### src/rtl/seq_signed_divider.sv
// Multi-cycle RV32M DIV/DIVU/REM/REMU unit: restoring shift-subtract on magnitudes.
// Define DIV_EARLY_OUT_EN to skip the loop for divide-by-zero and |a| < |b|.
module seq_signed_divider #(
  parameter int NUM_SIZE = 32
) (
  input  logic                clk,
  input  logic                rstN,
  input  logic                inValid,
  output logic                inReady,
  input  logic [NUM_SIZE-1:0] dIn0,
  input  logic [NUM_SIZE-1:0] dIn1,
  input  logic                isSigned,
  output logic                outValid,
  input  logic                outReady,
  output logic [NUM_SIZE-1:0] quotient,
  output logic [NUM_SIZE-1:0] remainder
);

  localparam int CW = $clog2(NUM_SIZE);

  typedef enum logic [2:0] {
    IDLE,
    PREP,
    DIVIDE,
    FIXUP,
    DONE
  } state_t;

  state_t state, state_nx;

  logic [NUM_SIZE-1:0] a_in, b_in;
  logic                sgn;
  logic [NUM_SIZE-1:0] a_sh, b_mag, rem;
  logic                neg_a, neg_b, div_zero;
  logic [CW-1:0]       cnt;

  logic                na, nb, bz, early, fits;
  logic [NUM_SIZE-1:0] a_abs, b_abs;
  logic [NUM_SIZE:0]   shifted, diff;

  assign na    = sgn & a_in[NUM_SIZE-1];
  assign nb    = sgn & b_in[NUM_SIZE-1];
  assign a_abs = na ? (~a_in + 1'b1) : a_in;
  assign b_abs = nb ? (~b_in + 1'b1) : b_in;
  assign bz    = (b_in == '0);

`ifdef DIV_EARLY_OUT_EN
  assign early = bz | (a_abs < b_abs);
`else
  assign early = 1'b0;
`endif

  // a_sh shifts dividend bits out the top and quotient bits in the bottom
  assign shifted = {rem, a_sh[NUM_SIZE-1]};
  assign diff    = shifted - {1'b0, b_mag};
  assign fits    = ~diff[NUM_SIZE];

  assign inReady  = (state == IDLE);
  assign outValid = (state == DONE);

  always_ff @(posedge clk or negedge rstN) begin
    if (!rstN) state <= IDLE;
    else       state <= state_nx;
  end

  always_comb begin
    state_nx = state;
    unique case (state)
      IDLE:   if (inValid) state_nx = PREP;
      PREP:   state_nx = early ? FIXUP : DIVIDE;
      DIVIDE: if (cnt == '0) state_nx = FIXUP;
      FIXUP:  state_nx = DONE;
      DONE:   if (outReady) state_nx = IDLE;
      default: state_nx = IDLE;
    endcase
  end

  always_ff @(posedge clk or negedge rstN) begin
    if (!rstN) begin
      a_in      <= '0;
      b_in      <= '0;
      sgn       <= 1'b0;
      a_sh      <= '0;
      b_mag     <= '0;
      rem       <= '0;
      neg_a     <= 1'b0;
      neg_b     <= 1'b0;
      div_zero  <= 1'b0;
      cnt       <= '0;
      quotient  <= '0;
      remainder <= '0;
    end else begin
      unique case (state)
        IDLE: begin
          if (inValid) begin
            a_in <= dIn0;
            b_in <= dIn1;
            sgn  <= isSigned;
          end
        end
        PREP: begin
          neg_a    <= na;
          neg_b    <= nb;
          div_zero <= bz;
          b_mag    <= b_abs;
          cnt      <= CW'(NUM_SIZE - 1);
          if (early) begin
            a_sh <= bz ? '1 : '0;
            rem  <= a_abs;
          end else begin
            a_sh <= a_abs;
            rem  <= '0;
          end
        end
        DIVIDE: begin
          rem  <= fits ? diff[NUM_SIZE-1:0] : shifted[NUM_SIZE-1:0];
          a_sh <= {a_sh[NUM_SIZE-2:0], fits};
          cnt  <= cnt - 1'b1;
        end
        FIXUP: begin
          if (div_zero)
            quotient <= '1;
          else
            quotient <= (neg_a ^ neg_b) ? (~a_sh + 1'b1) : a_sh;
          remainder <= neg_a ? (~rem + 1'b1) : rem;
        end
        default: ;
      endcase
    end
  end

endmodule
### config.mk
export PLATFORM = ihp-sg13g2
export DESIGN_NAME = seq_signed_divider
export DESIGN_NICKNAME = d
export VERILOG_FILES = /design/src/rtl/seq_signed_divider.sv
export SDC_FILE = /design/constraint.sdc
export NUM_CORES = 1
export LEC_CHECK = 0
export BUFFER_PORTS_ARGS = -buffer_cell sg13g2_buf_1
export CAP_MARGIN = 20
export CORE_ASPECT_RATIO = 1.5
export CORE_MARGIN = 24
export CORE_UTILIZATION = 56
export CTS_BUF_LIST = sg13g2_buf_4 sg13g2_buf_8
export CTS_CLUSTER_SIZE = 4
export DETAILED_ROUTE_END_ITERATION = 10
export GPL_ROUTABILITY_DRIVEN = 0
export GPL_TIMING_DRIVEN = 0
export PLACE_DENSITY = 0.87
export SLEW_MARGIN = 20
export SYNTH_ARGS = -nofsm -noshare
export SYNTH_HDL_FRONTEND = slang
export SYNTH_SLANG_ARGS = --single-unit
### constraint.sdc
create_clock -name clk -period 2.25 [get_ports clk]
set_input_delay 0.225 -clock clk [delete_from_list [all_inputs] [get_ports clk]]
set_output_delay 0.225 -clock clk [all_outputs]
set_load 0.05 [all_outputs]
After elaboration in Yosys (flattened, before gate mapping)
Cells that the tools add are included.
Widths: inputs -> output; s select.
{"block": "totals", "regBits": 236, "latch_bits": 0, "ram_bits": 0, "romBits": 0, "inputBits": 69, "output_inout_bits": 66, "wordCells": 53, "n_memories": 0}
{"block": "classes", "add_sub_neg": 6, "mul": 0, "div_mod_pow": 0, "magnitude_cmp": 0, "eq_ne": 7, "n_shift": 0, "n_mux": 13, "bitwise": 8, "reduce_logical": 6}
{"operator": "$mux 32", "n": 6}
{"operator": "$add 32x1->32 const B", "n": 4}
{"operator": "$not 32->32", "n": 4}
{"operator": "$pmux 32 s2", "n": 2}
{"operator": "$sub 33x32->33", "n": 1}
{"operator": "$logic_not 32->1", "n": 1}
{"operator": "$pmux 3 s5", "n": 1}
{"operator": "$pmux 5 s2", "n": 1}
{"operator": "$mux 3", "n": 3}
{"operator": "$eq 3x2->1 const B", "n": 2}
{"operator": "$logic_not 5->1", "n": 1}
{"operator": "$sub 5x1->5 const B", "n": 1}
{"operator": "$ne 2x2->1 const B", "n": 2}
{"operator": "$eq 3x1->1 const B", "n": 1}
{"operator": "$eq 3x3->1 const B", "n": 1}
{"operator": "$logic_not 3->1", "n": 1}
{"operator": "$reduce_and 3->1", "n": 1}
{"operator": "$and 1x1->1", "n": 2}
{"operator": "$ne 2x1->1 const B", "n": 1}
{"operator": "$reduce_and 2->1", "n": 1}
{"operator": "$reduce_bool 2->1", "n": 1}
{"operator": "$not 1->1", "n": 1}
{"operator": "$xor 1x1->1", "n": 1}

Depth between registers and ports, before layout
Gate-level depths: netlist of the first run.
{"block": "logic_depth", "depth_word": 4, "depth_mapped": 18, "ltp_nobuf": 11}

Worst setup path after synthesis of the first run
Ideal clock, no wire load.
{"block": "synth_timing", "path_type": "register to register", "startpoint": "register a_sh[31]", "endpoint": "register rem[28]", "setup_ns": 0.124, "arrival_time_ns": 1.989, "required_ns": 2.126, "path_slack_ns": 0.137, "path_stages_with_launch": 18, "path_buffers": 6, "period_less_slack_ns": 2.113, "cell_sequence": "dfrbpq_1 -> buf_4 -> nor2b_1 -> buf_4 -> a221oi_1 -> and4_1 -> buf_2 -> o21ai_1 -> buf_4 -> a21oi_2 -> a21oi_1 -> a221oi_1 -> or4_1 -> nand3_1 -> buf_2 -> buf_4 -> and4_1 -> or4_1"}
{"block": "synth_between", "elab_chain_cells": 3}
{"item": "start: declaration", "line": "33", "text": "logic [NUM_SIZE-1:0] a_sh, b_mag, rem;"}
{"item": "start signal: assignment", "line": "108", "text": "a_sh <= bz ? '1 : '0;"}
{"item": "start signal: assignment", "line": "111", "text": "a_sh <= a_abs;"}
{"item": "start signal: assignment", "line": "117", "text": "a_sh <= {a_sh[NUM_SIZE-2:0], fits};"}
{"item": "$sub 33x32->33", "line": "55", "text": "assign diff = shifted - {1'b0, b_mag};"}
{"item": "$mux 32", "line": "116", "text": "rem <= fits ? diff[NUM_SIZE-1:0] : shifted[NUM_SIZE-1:0];"}
{"item": "$pmux 32 s2", "line": "93", "text": "unique case (state)"}
{"item": "end signal: assignment", "line": "109", "text": "rem <= a_abs;"}
{"item": "end signal: assignment", "line": "116"}
{"item": "end: declaration", "line": "33"}
No other way between the ends.
A chain may end at the register's enable or synchronous reset.

Final worst setup path of the first run
{"block": "layout_timing", "startpoint": "register rem[0]", "endpoint": "register rem[13]"}
{"block": "layout_between", "elab_chain_cells": 3}
{"item": "$sub 33x32->33", "line": "55"}
{"item": "$mux 32", "line": "116"}
{"item": "$pmux 32 s2", "line": "93"}
No other way between the ends.

==> Flow_metrics.wiki, run 1 <==
{| class="wikitable"
! Metric !! Value
|-
| Number of clock buffers inserted by TritonCTS || 76
|-
| Final worst path period need || around 2.7 ns
|-
| Kind of capture point of the worst setup path || flop
|-
| #FFs+latches synth || 236
|-
| Post-Route Hold Slack || 0.05109 ns
|-
| Violated checks || fanout limit, setup timing
|-
| Synth area leaders || dfrbpq_1 43%, o21ai_1 6.2%, buf_1 5.4%
|-
| Dominant cell type by count on the critical path || buf_16
|-
| Unique cell type count in the Yosys netlist || 36
|-
| Number of antenna diodes || 0
|-
| Worst EP required || between 2 and 2.5 ns
|-
| Post-route DRC violation count || 0
|-
| Top fanout value on the critical path || 8
|-
| Combined flip-flop and latch cell area || 11600 sq um
|-
| WS Path Type || reg2reg
|-
| HPWL Detailed || 50.68 mm
|-
| Area taken by multi-input logic gates || about 13000 sq um
|-
| Normalized max-slew margin || 86.72%
|-
| Critical Path Slowest Stage Cell || a221oi_1
|-
| HP Class || in2reg
|-
| Largest net degree at the start of global routing || 17
|-
| Sequential fraction of the synthesis area || 43.37%
|-
| Tapcells || 0
|-
| Gr ovfl total || 0
|-
| Cell chosen for the clock root || buf_8
|-
| Leading area contributor after synthesis || dfrbpq_1
|-
| Vias in the first global route || 14090
|-
| Family of cells with the greatest summed delay on the critical path || buffers and inverters
|-
| Clock tree from TritonCTS || done
|-
| Later-pin clock latency in the skew report || 0.34 ns
|-
| PnR Total Power || 26.91 mW
|-
| Final Cycle Share || 118.6%
|-
| Number of search-and-repair iterations in the first detailed-routing pass || 5
|-
| Average via count per standard cell || 7.105
|-
| Total standard cell area after synthesis || 26660 sq um
|-
| Pins over their fanout limit || 1
|-
| Wire length after detailed routing || ~75 mm
|-
| Clock Tree Buf Depth || 3
|-
| Final design utilization || 69.58%
|-
| Number of buffers and inverters on the critical path || 10
|-
| Longest individual stage delay on the worst path || 0.24 ns
|-
| Effective utilization at floorplan || a little under three fifths
|-
| Fraction of synthesized area in multiplexers || under 10%
|-
| Routed Metal4 length || 13.44 mm
|-
| Detail Route Metal3 WL || 25.76 mm
|-
| Number of setup violations in the final report || 35
|-
| Number of warning messages in the yosys log || 1
|-
| Basic-gate share of the synthesized area counting and, or, nand and nor cells || 20.30%
|-
| Synthesized area per cell || between 15 and 20 sq um
|-
| Floorplan core area || 47120 sq um
|-
| Compound-Gate Fraction of Synth Area || ~14%
|-
| Top cell type's share of synthesized area || 43.37%
|-
| Worst setup slack before clock tree synthesis || -0.7662 ns
|-
| Fin Clk Skew || around 0.017 ns
|-
| Number of violations reported at the end of detailed-routing iteration 0 || roughly 1700
|-
| Ports || 135
|-
| Synth Instances || 1753
|-
| Fraction of final layout cells with drive strength greater than 1 || ~11%
|-
| Area Overhead vs Synth || 22.96%
|-
| Wirelength per Cell || 33.13 microns
|-
| Global-route wire length before repair || 105.0 mm
|-
| Maximum capacitance violations || 0
|-
| Antenna violations before repair || 0
|-
| Layout filler cell count || 1993
|-
| Total Negative Setup Slacks || -11.68 ns
|-
| Static Leakage || approximately 1200 nW
|-
| Worst setup slack after layout || -0.4185 ns
|-
| Power density of the placed cells || 820.9 nW/um^2
|-
| Clock sink total || 236
|-
| Main combinational cell family by area after synthesis || simple AND/OR/NAND/NOR gates
|-
| Final net count || 2329
|-
| Placed Instance Area || ~29000 sq um
|-
| Post-Syn Nets || 1822
|-
| Metal2 layer wirelength in the final routing || around 35 mm
|-
| Count of endpoints failing hold in the final timing report || 0
|-
| Number of routed nets with antenna violations || 0
|-
| Site row count || 70
|-
| Setup repair after global routing missed its margin || yes
|-
| Final Cell Area || 32780 sq um
|-
| Most used flip-flop cell after synthesis || dfrbpq_1
|-
| Die area || slightly above 70000 sq um
|-
| Die Span X || roughly 230 microns
|-
| Total instance count after detailed placement || 2017
|-
| Overall routing resource usage || about an eighth
|-
| Total number of vias || 16080
|-
| Cell Chain, Critical Path || buf_8 -> buf_16 -> nor2b_2 -> a221oi_1 -> buf_1 -> and4_2 -> o21ai_1 -> buf_4 -> a21oi_2 -> a21oi_2 -> a221oi_1 -> buf_2 -> nor4_2 -> o21ai_1 -> buf_2 -> buf_8 -> buf_16 -> buf_16 -> buf_16 -> nand3_1 -> nand3_1
|-
| Post-synthesis xor/xnor area fraction || 7.949%
|-
| Number of buffers inserted for hold repair after clock tree synthesis || 0
|-
| Result of the run || finished with violations
|-
| Number of port buffers || ~130
|-
| Type of element launching the critical path || flop
|-
| Signal arrival time at the worst endpoint || 2.87 ns
|-
| Floorplan die height || 315.2 microns
|-
| Highest attainable clock frequency || 0.3747 GHz
|-
| Final Non-Filler Cells || ~2300
|-
| Clock transition at the register clock pins on the worst setup and hold paths after CTS || 0.03 ns
|-
| VDD IR-drop max || 0.01054 V
|-
| Count of pins over their slew limit || 0
|-
| Clock H-tree levels || 4
|-
| Transition time at the pin with the least slew margin || 0.3330 ns
|}
[worst paths after layout]
kind	start	endpoint	slack, ns	cells after the start
setup / recovery	rem[0]	rem[13]	-0.42	21
hold reg to reg	remainder[10]	remainder[10]	0.28	2
min in group asynchronous	rstN	remainder[29]	0.41	2
setup reg to reg	rem[0]	rem[13]	-0.42	21
hold / removal	outReady	state[2]	0.05	2
max in group asynchronous	rstN	remainder[15]	0.84	6
[layer usage]
| layer | vias to the layer above | part of all wire, % | track usage, % |
|---|---|---|---|
| Metal5 | - | 0.83 | 0 |
| Metal4 | 116 | 18 | 3.520 |
| Metal3 | 1557 | 34 | 16.03 |
| Metal2 | 7266 | 47 | 34.68 |
| Metal1 | 7140 | - | - |
[state kept, by name (all words and copies together), names as in the netlist]
name,cells
rem,32
a_in,32
sgn,1
neg_b,1
b_mag,32
a_sh,32
remainder,32
state,3
quotient,32
cnt,5
b_in,32
neg_a,1
div_zero,1
[cells in the mapped netlist, types with 41 or more instances]
cell / number
a21oi_1: 47
a22oi_1: 86
and2_1: 41
buf_1: 197
dfrbpq_1: 236
inv_1: 95
mux2_1: 73
nand2_1: 142
nand3_1: 65
nor2_1: 80
nor3_1: 59
o21ai_1: 182
xnor2_1: 89
xor2_1: 57
[kinds of logic (layout without fill, tap and decap cells)]
family | Yosys count | count (layout)
DFF | 236 | 236
muxes | 73 | 73
xor gates and xnor gates | 146 | 146
buffers and inverters | 346 | 856
AOI/OAI and AO/OA | 360 | 360
and+or+nand+nor | 592 | 592
[final cells by class]
type	instances	share of cell area, %
Multi-Input combinational cell	1171	38.92
Sequential cell	236	35.37
Timing Repair Buffer	465	12.37
Buffer	215	5.911
Clock buffer	81	5.828
Inverter	95	1.599
[cell usage in the layout (no fill, tap or decap), drive strengths merged]
| master | instances |
|---|---|
| mux2 | 73 |
| nand4 | 21 |
| xor2 | 57 |
| nor3 | 64 |
| or4 | 12 |
| dfrbpq | 236 |
| nand2b | 40 |
| inv | 95 |
| a22oi | 86 |
| buf | 761 |
| a221oi | 28 |
| a21oi | 49 |
| and4 | 7 |
| or2 | 22 |
| and3 | 2 |
| nor2 | 81 |
| or3 | 11 |
| o21ai | 182 |
| nor2b | 37 |
| and2 | 41 |
| nand3b | 14 |
| nor4 | 32 |
| xnor2 | 89 |
| a21o | 15 |
| nand2 | 143 |
| nand3 | 65 |
[where the power goes]
part,internal [mW],total (mW),switching (mW)
Clock,2.63,4.03,1.40
Combinational,5.41,13.6,8.20
Sequential,8.51,9.27,0.755
Total,16.6,26.9,10.4
[repair_timing]
action                     CTS  global route
cloned                       0             0
pin swaps                   71            91
setup endpoints to repair   60            68
setup buffers              146            81
resized for setup          125            53
(Power assumes the default switching activity.)
==> inputs of run 2 (changes only) <==
REMOVE_ABC_BUFFERS = 1   (was not set)
==> run 2 against run 1 <==
Compared with the run above: the flow still finishes with violations (fanout limit, setup timing); critical path depth fell by 2; sequential power is 6.6% higher; global-route usage shrank 2.0 points; clock skew fell by 0.0019 ns; routed wire length decreased by 14%; cell count decreased by 11%; utilization fell by 4.2 points; hold slack worse by 0.0059 ns; non-clock buffer count decreased by 249.
==> Flow_metrics.wiki, run 2 (same netlist as run 1, synthesis figures left out) <==
{| class="wikitable"
! Metric !! Value
|-
| HPWL Detailed || 43.07 mm (was 50.68 mm)
|-
| Wirelength per Cell || 31.90 microns (was 33.13 microns)
|-
| Number of port buffers || 134 (unchanged)
|-
| Fraction of final layout cells with drive strength greater than 1 || 10.48% (was 10.87%)
|-
| Die Span X || 226.2 microns (unchanged)
|-
| Vias in the first global route || 12700 (was 14090)
|-
| Post-Route Hold Slack || 0.04520 ns (was 0.05109 ns)
|-
| Clock H-tree levels || 4 (unchanged)
|-
| Longest individual stage delay on the worst path || 0.22 ns (was 0.24 ns)
|-
| Number of antenna diodes || 0 (unchanged)
|-
| Site row count || 70 (unchanged)
|-
| Later-pin clock latency in the skew report || 0.33 ns (was 0.34 ns)
|-
| Cell Chain, Critical Path || buf_8 -> nand2b_2 -> a221oi_1 -> buf_2 -> nor4_2 -> nor4_1 -> or3_1 -> o21ai_1 -> a221oi_1 -> buf_1 -> nor4_2 -> buf_1 -> nor3_2 -> buf_8 -> buf_8 -> buf_16 -> buf_2 -> o21ai_1 -> nand3_1 (was buf_8 -> buf_16 -> nor2b_2 -> a221oi_1 -> buf_1 -> and4_2 -> o21ai_1 -> buf_4 -> a21oi_2 -> a21oi_2 -> a221oi_1 -> buf_2 -> nor4_2 -> o21ai_1 -> buf_2 -> buf_8 -> buf_16 -> buf_16 -> buf_16 -> nand3_1 -> nand3_1)
|-
| Critical Path Slowest Stage Cell || o21ai_1 (was a221oi_1)
|-
| Type of element launching the critical path || flop (unchanged)
|-
| Number of setup violations in the final report || 33 (was 35)
|-
| Count of pins over their slew limit || 0 (unchanged)
|-
| Number of routed nets with antenna violations || 0 (unchanged)
|-
| Top fanout value on the critical path || 7 (was 8)
|-
| Area Overhead vs Synth || 15.52% (was 22.96%)
|-
| Number of violations reported at the end of detailed-routing iteration 0 || 1480 (was 1721)
|-
| Largest net degree at the start of global routing || 17 (unchanged)
|-
| Signal arrival time at the worst endpoint || 2.78 ns (was 2.87 ns)
|-
| Normalized max-slew margin || 85.28% (was 86.72%)
|-
| Total instance count after detailed placement || 1817 (was 2017)
|-
| Effective utilization at floorplan || 56.58% (unchanged)
|-
| Transition time at the pin with the least slew margin || 0.3692 ns (was 0.3330 ns)
|-
| Clock transition at the register clock pins on the worst setup and hold paths after CTS || 0.03 ns (about the same)
|-
| Detail Route Metal3 WL || 22.82 mm (was 25.76 mm)
|-
| Cell chosen for the clock root || buf_8 (unchanged)
|-
| Most common library cell in the layout ignoring fill and taps || buf_1 (unchanged)
|-
| Global-route wire length before repair || 90.63 mm (was 105.0 mm)
|-
| Final worst path period need || 2.597 ns (was 2.668 ns)
|-
| Gr ovfl total || 0 (unchanged)
|-
| Number of search-and-repair iterations in the first detailed-routing pass || 4 (was 5)
|-
| Violated checks || fanout limit, setup timing (unchanged)
|-
| Fin Clk Skew || 0.01522 ns (was 0.01707 ns)
|-
| Highest attainable clock frequency || 0.3850 GHz (was 0.3747 GHz)
|-
| Ports || 135 (unchanged)
|-
| Floorplan die height || 315.2 microns (unchanged)
|-
| Final Non-Filler Cells || 2014 (was 2263)
|-
| Total number of vias || 14390 (was 16080)
|-
| Clock sink total || 236 (unchanged)
|-
| Tapcells || 0 (unchanged)
|-
| Commonest cells after routing, fill and taps aside || 373 x buf_1, 213 x dfrbpq_1, 182 x o21ai_1 (was 596 x buf_1, 217 x dfrbpq_1, 182 x o21ai_1)
|-
| Number of buffers inserted for hold repair after clock tree synthesis || 0 (unchanged)
|-
| Wire length after detailed routing || 64.24 mm (was 74.98 mm)
|-
| Final Cycle Share || 115.4% (was 118.6%)
|-
| Maximum capacitance violations || 0 (unchanged)
|-
| Static Leakage || 1272 nW (was 1177 nW)
|-
| Overall routing resource usage || 10.92% (was 12.92%)
|-
| HP Class || in2reg (unchanged)
|-
| PnR Total Power || 25.46 mW (was 26.91 mW)
|-
| WS Path Type || reg2reg (unchanged)
|-
| Worst EP required || 2.43 ns (was 2.46 ns)
|-
| Average via count per standard cell || 7.146 (was 7.105)
|-
| Routed Metal4 length || 8.690 mm (was 13.44 mm)
|-
| Final net count || 2080 (was 2329)
|-
| Result of the run || finished with violations (unchanged)
|-
| Pins over their fanout limit || 1 (unchanged)
|-
| Die area || 71290 sq um (unchanged)
|-
| Clock Tree Buf Depth || 3 (unchanged)
|-
| Count of endpoints failing hold in the final timing report || 0 (unchanged)
|-
| Clock tree from TritonCTS || done (unchanged)
|-
| Post-route DRC violation count || 0 (unchanged)
|-
| VDD IR-drop max || 0.01929 V (was 0.01054 V)
|-
| Antenna violations before repair || 0 (unchanged)
|-
| Metal2 layer wirelength in the final routing || 32.54 mm (was 35.16 mm)
|-
| Worst setup slack after layout || -0.3474 ns (was -0.4185 ns)
|-
| Floorplan core area || 47120 sq um (unchanged)
|-
| Power density of the placed cells || 826.7 nW/um^2 (was 820.9 nW/um^2)
|-
| Kind of capture point of the worst setup path || flop (unchanged)
|-
| Dominant cell type by count on the critical path || buf_8 (was buf_16)
|-
| Number of clock buffers inserted by TritonCTS || 76 (unchanged)
|-
| Setup repair after global routing missed its margin || yes (unchanged)
|}
-- run 2: repair_timing --
| action | in CTS | in global routing |
|---|---|---|
| endpoints found under the hold margin | 0 | 0 |
| setup buffers | 60 | 64 |
| pin swaps | 40 | 63 |
| endpoints found under the setup margin | 55 | 60 |
| resized for setup | 107 | 60 |
-- run 2: area by class of cell --
| class | instances | area (sq um) |
|---|---|---|
| Clock buffer | 81 | 1911 |
| Fill cell | 2118 | 16320 |
| Inverter | 95 | 524.4 |
| Multi-Input combinational cell | 1171 | 12660 |
| Sequential cell | 236 | 11600 |
| Timing Repair Buffer | 431 | 4101 |
-- run 2: through the flow --
| stage | setup WS [ns] | instance area [sq um] | TNS, ns | utilization (%) |
|---|---|---|---|---|
| finish | -0.3474 | 30800 | -8.211 | 65.36 |
| global route | -0.4425 | 30800 | -11.31 | 65.36 |
| CTS | -0.05837 | 29920 | -0.4167 | 63.50 |
| detailed placement | -0.9502 | 26860 | -24.70 | 57.00 |
| global placement | -3.648 | 25550 | -1152.70 | 54.22 |
| floorplan | -1.584 | 24570 | -126.62 | - |
-- run 2: worst paths after layout --
check,from,to,slack [ns],cells after the start
max,rem[9],rem[11],-0.35,19
min,outReady,state[2],0.05,2
max reg2reg,rem[9],rem[11],-0.35,19
min reg2reg,remainder[26],remainder[26],0.28,2
max in group asynchronous,rstN,quotient[8],1.08,6
min in group asynchronous,rstN,rem[23],0.43,3
-- run 2: routing by layer --
layer	up-vias	track usage, %	part of all wire, %
Metal1	6636	-	-
Metal2	6569	30.69	51
Metal3	1166	13.73	36
Metal4	22	1.359	14
Metal5	-	0	0.29
-- run 2: report_power, final --
group | internal [mW] | total (mW) | switching (mW)
combinational | 4.90 | 11.6 | 6.69
sequential | 8.53 | 9.88 | 1.35
clock | 2.63 | 3.99 | 1.36
total | 16.1 | 25.5 | 9.41
-- run 2: worst max-delay path, delay by kind of cell (launching register included) --
family / cells / cell delay, ns
AO/OA/AOI/OAI: 4 / 0.60
buffers and inverters: 8 / 0.80
flip-flops: 1 / 0.19
AND/OR/NAND/NOR: 7 / 0.88
==> inputs of run 3 (changes only) <==
CTS_CLUSTER_SIZE = 8   (was 4)
HOLD_SLACK_MARGIN = 0.06   (was not set)
==> run 3 against run 2 <==
Compared with the run above: the flow finishes with violations (setup timing); sequential power is 0.6% lower; largest cell class unchanged; utilization down 2.5 points; largest power group unchanged; routed wire length down 7.8%.
==> Flow_metrics.wiki, run 3 (same netlist as run 1, synthesis figures left out) <==
{| class="wikitable"
! Metric !! Value
|-
| Later-pin clock latency in the skew report || 0.28 ns (was 0.33 ns)
|-
| Number of port buffers || 134 (unchanged)
|-
| Final net count || 2026 (was 2080)
|-
| Total instance count after detailed placement || 1817 (unchanged)
|-
| Final Cycle Share || 109.2% (was 115.4%)
|-
| Final Non-Filler Cells || 1958 (was 2014)
|-
| Gr ovfl total || 0 (unchanged)
|-
| Number of search-and-repair iterations in the first detailed-routing pass || 5 (was 4)
|-
| Effective utilization at floorplan || 56.58% (unchanged)
|-
| Power density of the placed cells || 802.4 nW/um^2 (was 826.7 nW/um^2)
|-
| Pins over their fanout limit || 0 (was 1)
|-
| Area Overhead vs Synth || 11.13% (was 15.52%)
|-
| Fraction of final layout cells with drive strength greater than 1 || 8.733% (was 10.48%)
|-
| HP Class || in2reg (unchanged)
|-
| Final worst path period need || 2.456 ns (was 2.597 ns)
|-
| Top fanout value on the critical path || 4 (was 7)
|-
| Floorplan die height || 315.2 microns (unchanged)
|-
| Number of buffers inserted for hold repair after clock tree synthesis || 0 (unchanged)
|-
| Die area || 71290 sq um (unchanged)
|-
| Commonest cells after routing, fill and taps aside || 357 x buf_1, 215 x dfrbpq_1, 182 x o21ai_1 (was 373 x buf_1, 213 x dfrbpq_1, 182 x o21ai_1)
|-
| Layout filler cell count || 2230 (was 2118)
|-
| Worst EP required || 2.41 ns (was 2.43 ns)
|-
| Ports || 135 (unchanged)
|-
| VDD IR-drop max || 0.02052 V (was 0.01929 V)
|-
| Normalized max-slew margin || 87.10% (was 85.28%)
|-
| Signal arrival time at the worst endpoint || 2.62 ns (was 2.78 ns)
|-
| Dominant cell type by count on the critical path || buf_1 (was buf_8)
|-
| Wire length after detailed routing || 59.23 mm (was 64.24 mm)
|-
| Number of antenna diodes || 0 (unchanged)
|-
| Setup repair after global routing missed its margin || yes (unchanged)
|-
| Floorplan core area || 47120 sq um (unchanged)
|-
| Worst setup slack after layout || -0.2059 ns (was -0.3474 ns)
|-
| Violated checks || setup timing (was fanout limit, setup timing)
|-
| Clock sink total || 236 (unchanged)
|-
| Type of element launching the critical path || flop (unchanged)
|-
| Number of clock buffers inserted by TritonCTS || 39 (was 76)
|-
| Clock tree from TritonCTS || done (unchanged)
|-
| Average via count per standard cell || 6.988 (was 7.146)
|-
| HPWL Detailed || 43.07 mm (unchanged)
|-
| Total Negative Setup Slacks || -4.667 ns (was -8.211 ns)
|-
| Overall routing resource usage || 10.55% (was 10.92%)
|-
| Clock transition at the register clock pins on the worst setup and hold paths after CTS || 0.03 ns (about the same)
|-
| Cell chosen for the clock root || buf_8 (unchanged)
|-
| Clock Tree Buf Depth || 3 (unchanged)
|-
| Fin Clk Skew || 0.01339 ns (was 0.01522 ns)
|-
| Global-route wire length before repair || 88.70 mm (was 90.63 mm)
|-
| Wirelength per Cell || 30.25 microns (was 31.90 microns)
|-
| Site row count || 70 (unchanged)
|-
| Total number of vias || 13680 (was 14390)
|-
| PnR Total Power || 23.78 mW (was 25.46 mW)
|-
| Die Span X || 226.2 microns (unchanged)
|-
| Number of violations reported at the end of detailed-routing iteration 0 || 1332 (was 1480)
|-
| Number of setup violations in the final report || 33 (unchanged)
|-
| Antenna violations before repair || 0 (unchanged)
|-
| Result of the run || finished with violations (unchanged)
|-
| WS Path Type || reg2reg (unchanged)
|-
| Worst setup slack before clock tree synthesis || -0.9502 ns (unchanged)
|-
| Number of buffers and inverters on the critical path || 7 (was 8)
|-
| Kind of capture point of the worst setup path || flop (unchanged)
|-
| Count of pins over their slew limit || 0 (unchanged)
|-
| Number of routed nets with antenna violations || 0 (unchanged)
|-
| Post-route DRC violation count || 0 (unchanged)
|-
| Clock H-tree levels || 3 (was 4)
|-
| Largest net degree at the start of global routing || 9 (was 17)
|-
| Highest attainable clock frequency || 0.4072 GHz (was 0.3850 GHz)
|-
| Cell Chain, Critical Path || buf_1 -> buf_1 -> buf_1 -> nor2b_1 -> nor4_1 -> nand3b_1 -> or3_1 -> a21oi_2 -> a21oi_2 -> a221oi_1 -> buf_2 -> or4_1 -> nand3_1 -> buf_4 -> buf_16 -> buf_16 -> a221oi_1 -> or4_1 (was buf_8 -> nand2b_2 -> a221oi_1 -> buf_2 -> nor4_2 -> nor4_1 -> or3_1 -> o21ai_1 -> a221oi_1 -> buf_1 -> nor4_2 -> buf_1 -> nor3_2 -> buf_8 -> buf_8 -> buf_16 -> buf_2 -> o21ai_1 -> nand3_1)
|-
| Count of endpoints failing hold in the final timing report || 0 (unchanged)
|-
| Most common library cell in the layout ignoring fill and taps || buf_1 (unchanged)
|-
| Critical Path Slowest Stage Cell || dfrbpq_2 (was o21ai_1)
|-
| Static Leakage || 1310 nW (was 1272 nW)
|-
| Longest individual stage delay on the worst path || 0.19 ns (was 0.22 ns)
|-
| Transition time at the pin with the least slew margin || 0.3233 ns (was 0.3692 ns)
|-
| Family of cells with the greatest summed delay on the critical path || simple AND/OR/NAND/NOR gates (unchanged)
|-
| Maximum capacitance violations || 0 (unchanged)
|-
| Tapcells || 0 (unchanged)
|-
| Vias in the first global route || 12540 (was 12700)
|}
[run 3: changes by cell type in the layout (fill, tap and decap cells not counted), sizes merged]
cell,change
buf,-57
inv,+1
[run 3: report_power, final]
| part | internal [mW] | total [mW] | switching [mW] |
|---|---|---|---|
| registers | 8.51 | 9.82 | 1.31 |
| logic | 5.04 | 11.5 | 6.49 |
| clock network | 1.35 | 2.42 | 1.07 |
| total | 14.9 | 23.8 | 8.87 |
[run 3: worst paths after layout]
kind                       slack (ns)          start       endpoint  cells after the start
min in group asynchronous        0.51           rstN        rem[23]                      3
hold reg to reg                  0.28  remainder[11]  remainder[11]                      2
setup / recovery                -0.21      b_mag[10]        rem[28]                     18
setup reg to reg                -0.21      b_mag[10]        rem[28]                     18
max in group asynchronous        1.02           rstN    quotient[7]                      6
hold / removal                   0.09       outReady       state[2]                      2
[run 3: worst reg2reg max path, stage by stage, from the launching register on]
cell	delay, ns
dfrbpq_2	0.19
buf_1	0.08
buf_1	0.10
buf_1	0.09
nor2b_1	0.06
nor4_1	0.15
nand3b_1	0.16
or3_1	0.17
a21oi_2	0.11
a21oi_2	0.11
a221oi_1	0.18
buf_2	0.13
or4_1	0.10
nand3_1	0.13
buf_4	0.13
buf_16	0.09
buf_16	0.08
a221oi_1	0.15
or4_1	0.13
[run 3: layout make-up]
type                            count  area (sq um)  area share, %
Clock buffer                       41         967.1          3.264
Multi-Input combinational cell   1171         12700          42.84
Inverter                           95         524.4          1.770
Timing Repair Buffer              414          3834          12.94
Clock inverter                      1         10.89        0.03674
Sequential cell                   236         11600          39.15
[run 3: repair_timing]
action / 4_1_cts / 5_1_grt
endpoints found under the setup margin: 54 / 59
resized for setup: 122 / 37
setup buffers: 81 / 40
pin swaps: 65 / 48
[run 3: per-layer routing]
layer	track usage [%]	routed length, microns	vias up
Metal1	-	-	6519
Metal4	1.161	6841	10
Metal5	0	34	-
Metal3	13.58	22020	965
Metal2	29.43	30330	6189
[run 3: stage by stage]
step | instance area [sq um] | utilization [%] | hold slack, ns
after floorplan | 24570 | - | 0.2701
after global placement | 25550 | 54.22 | 0.2700
after detailed placement | 26860 | 57.00 | 0.2742
after CTS | 29210 | 62.00 | 0.06797
after global routing | 29630 | 62.88 | 0.06680
final | 29630 | 62.88 | 0.08813
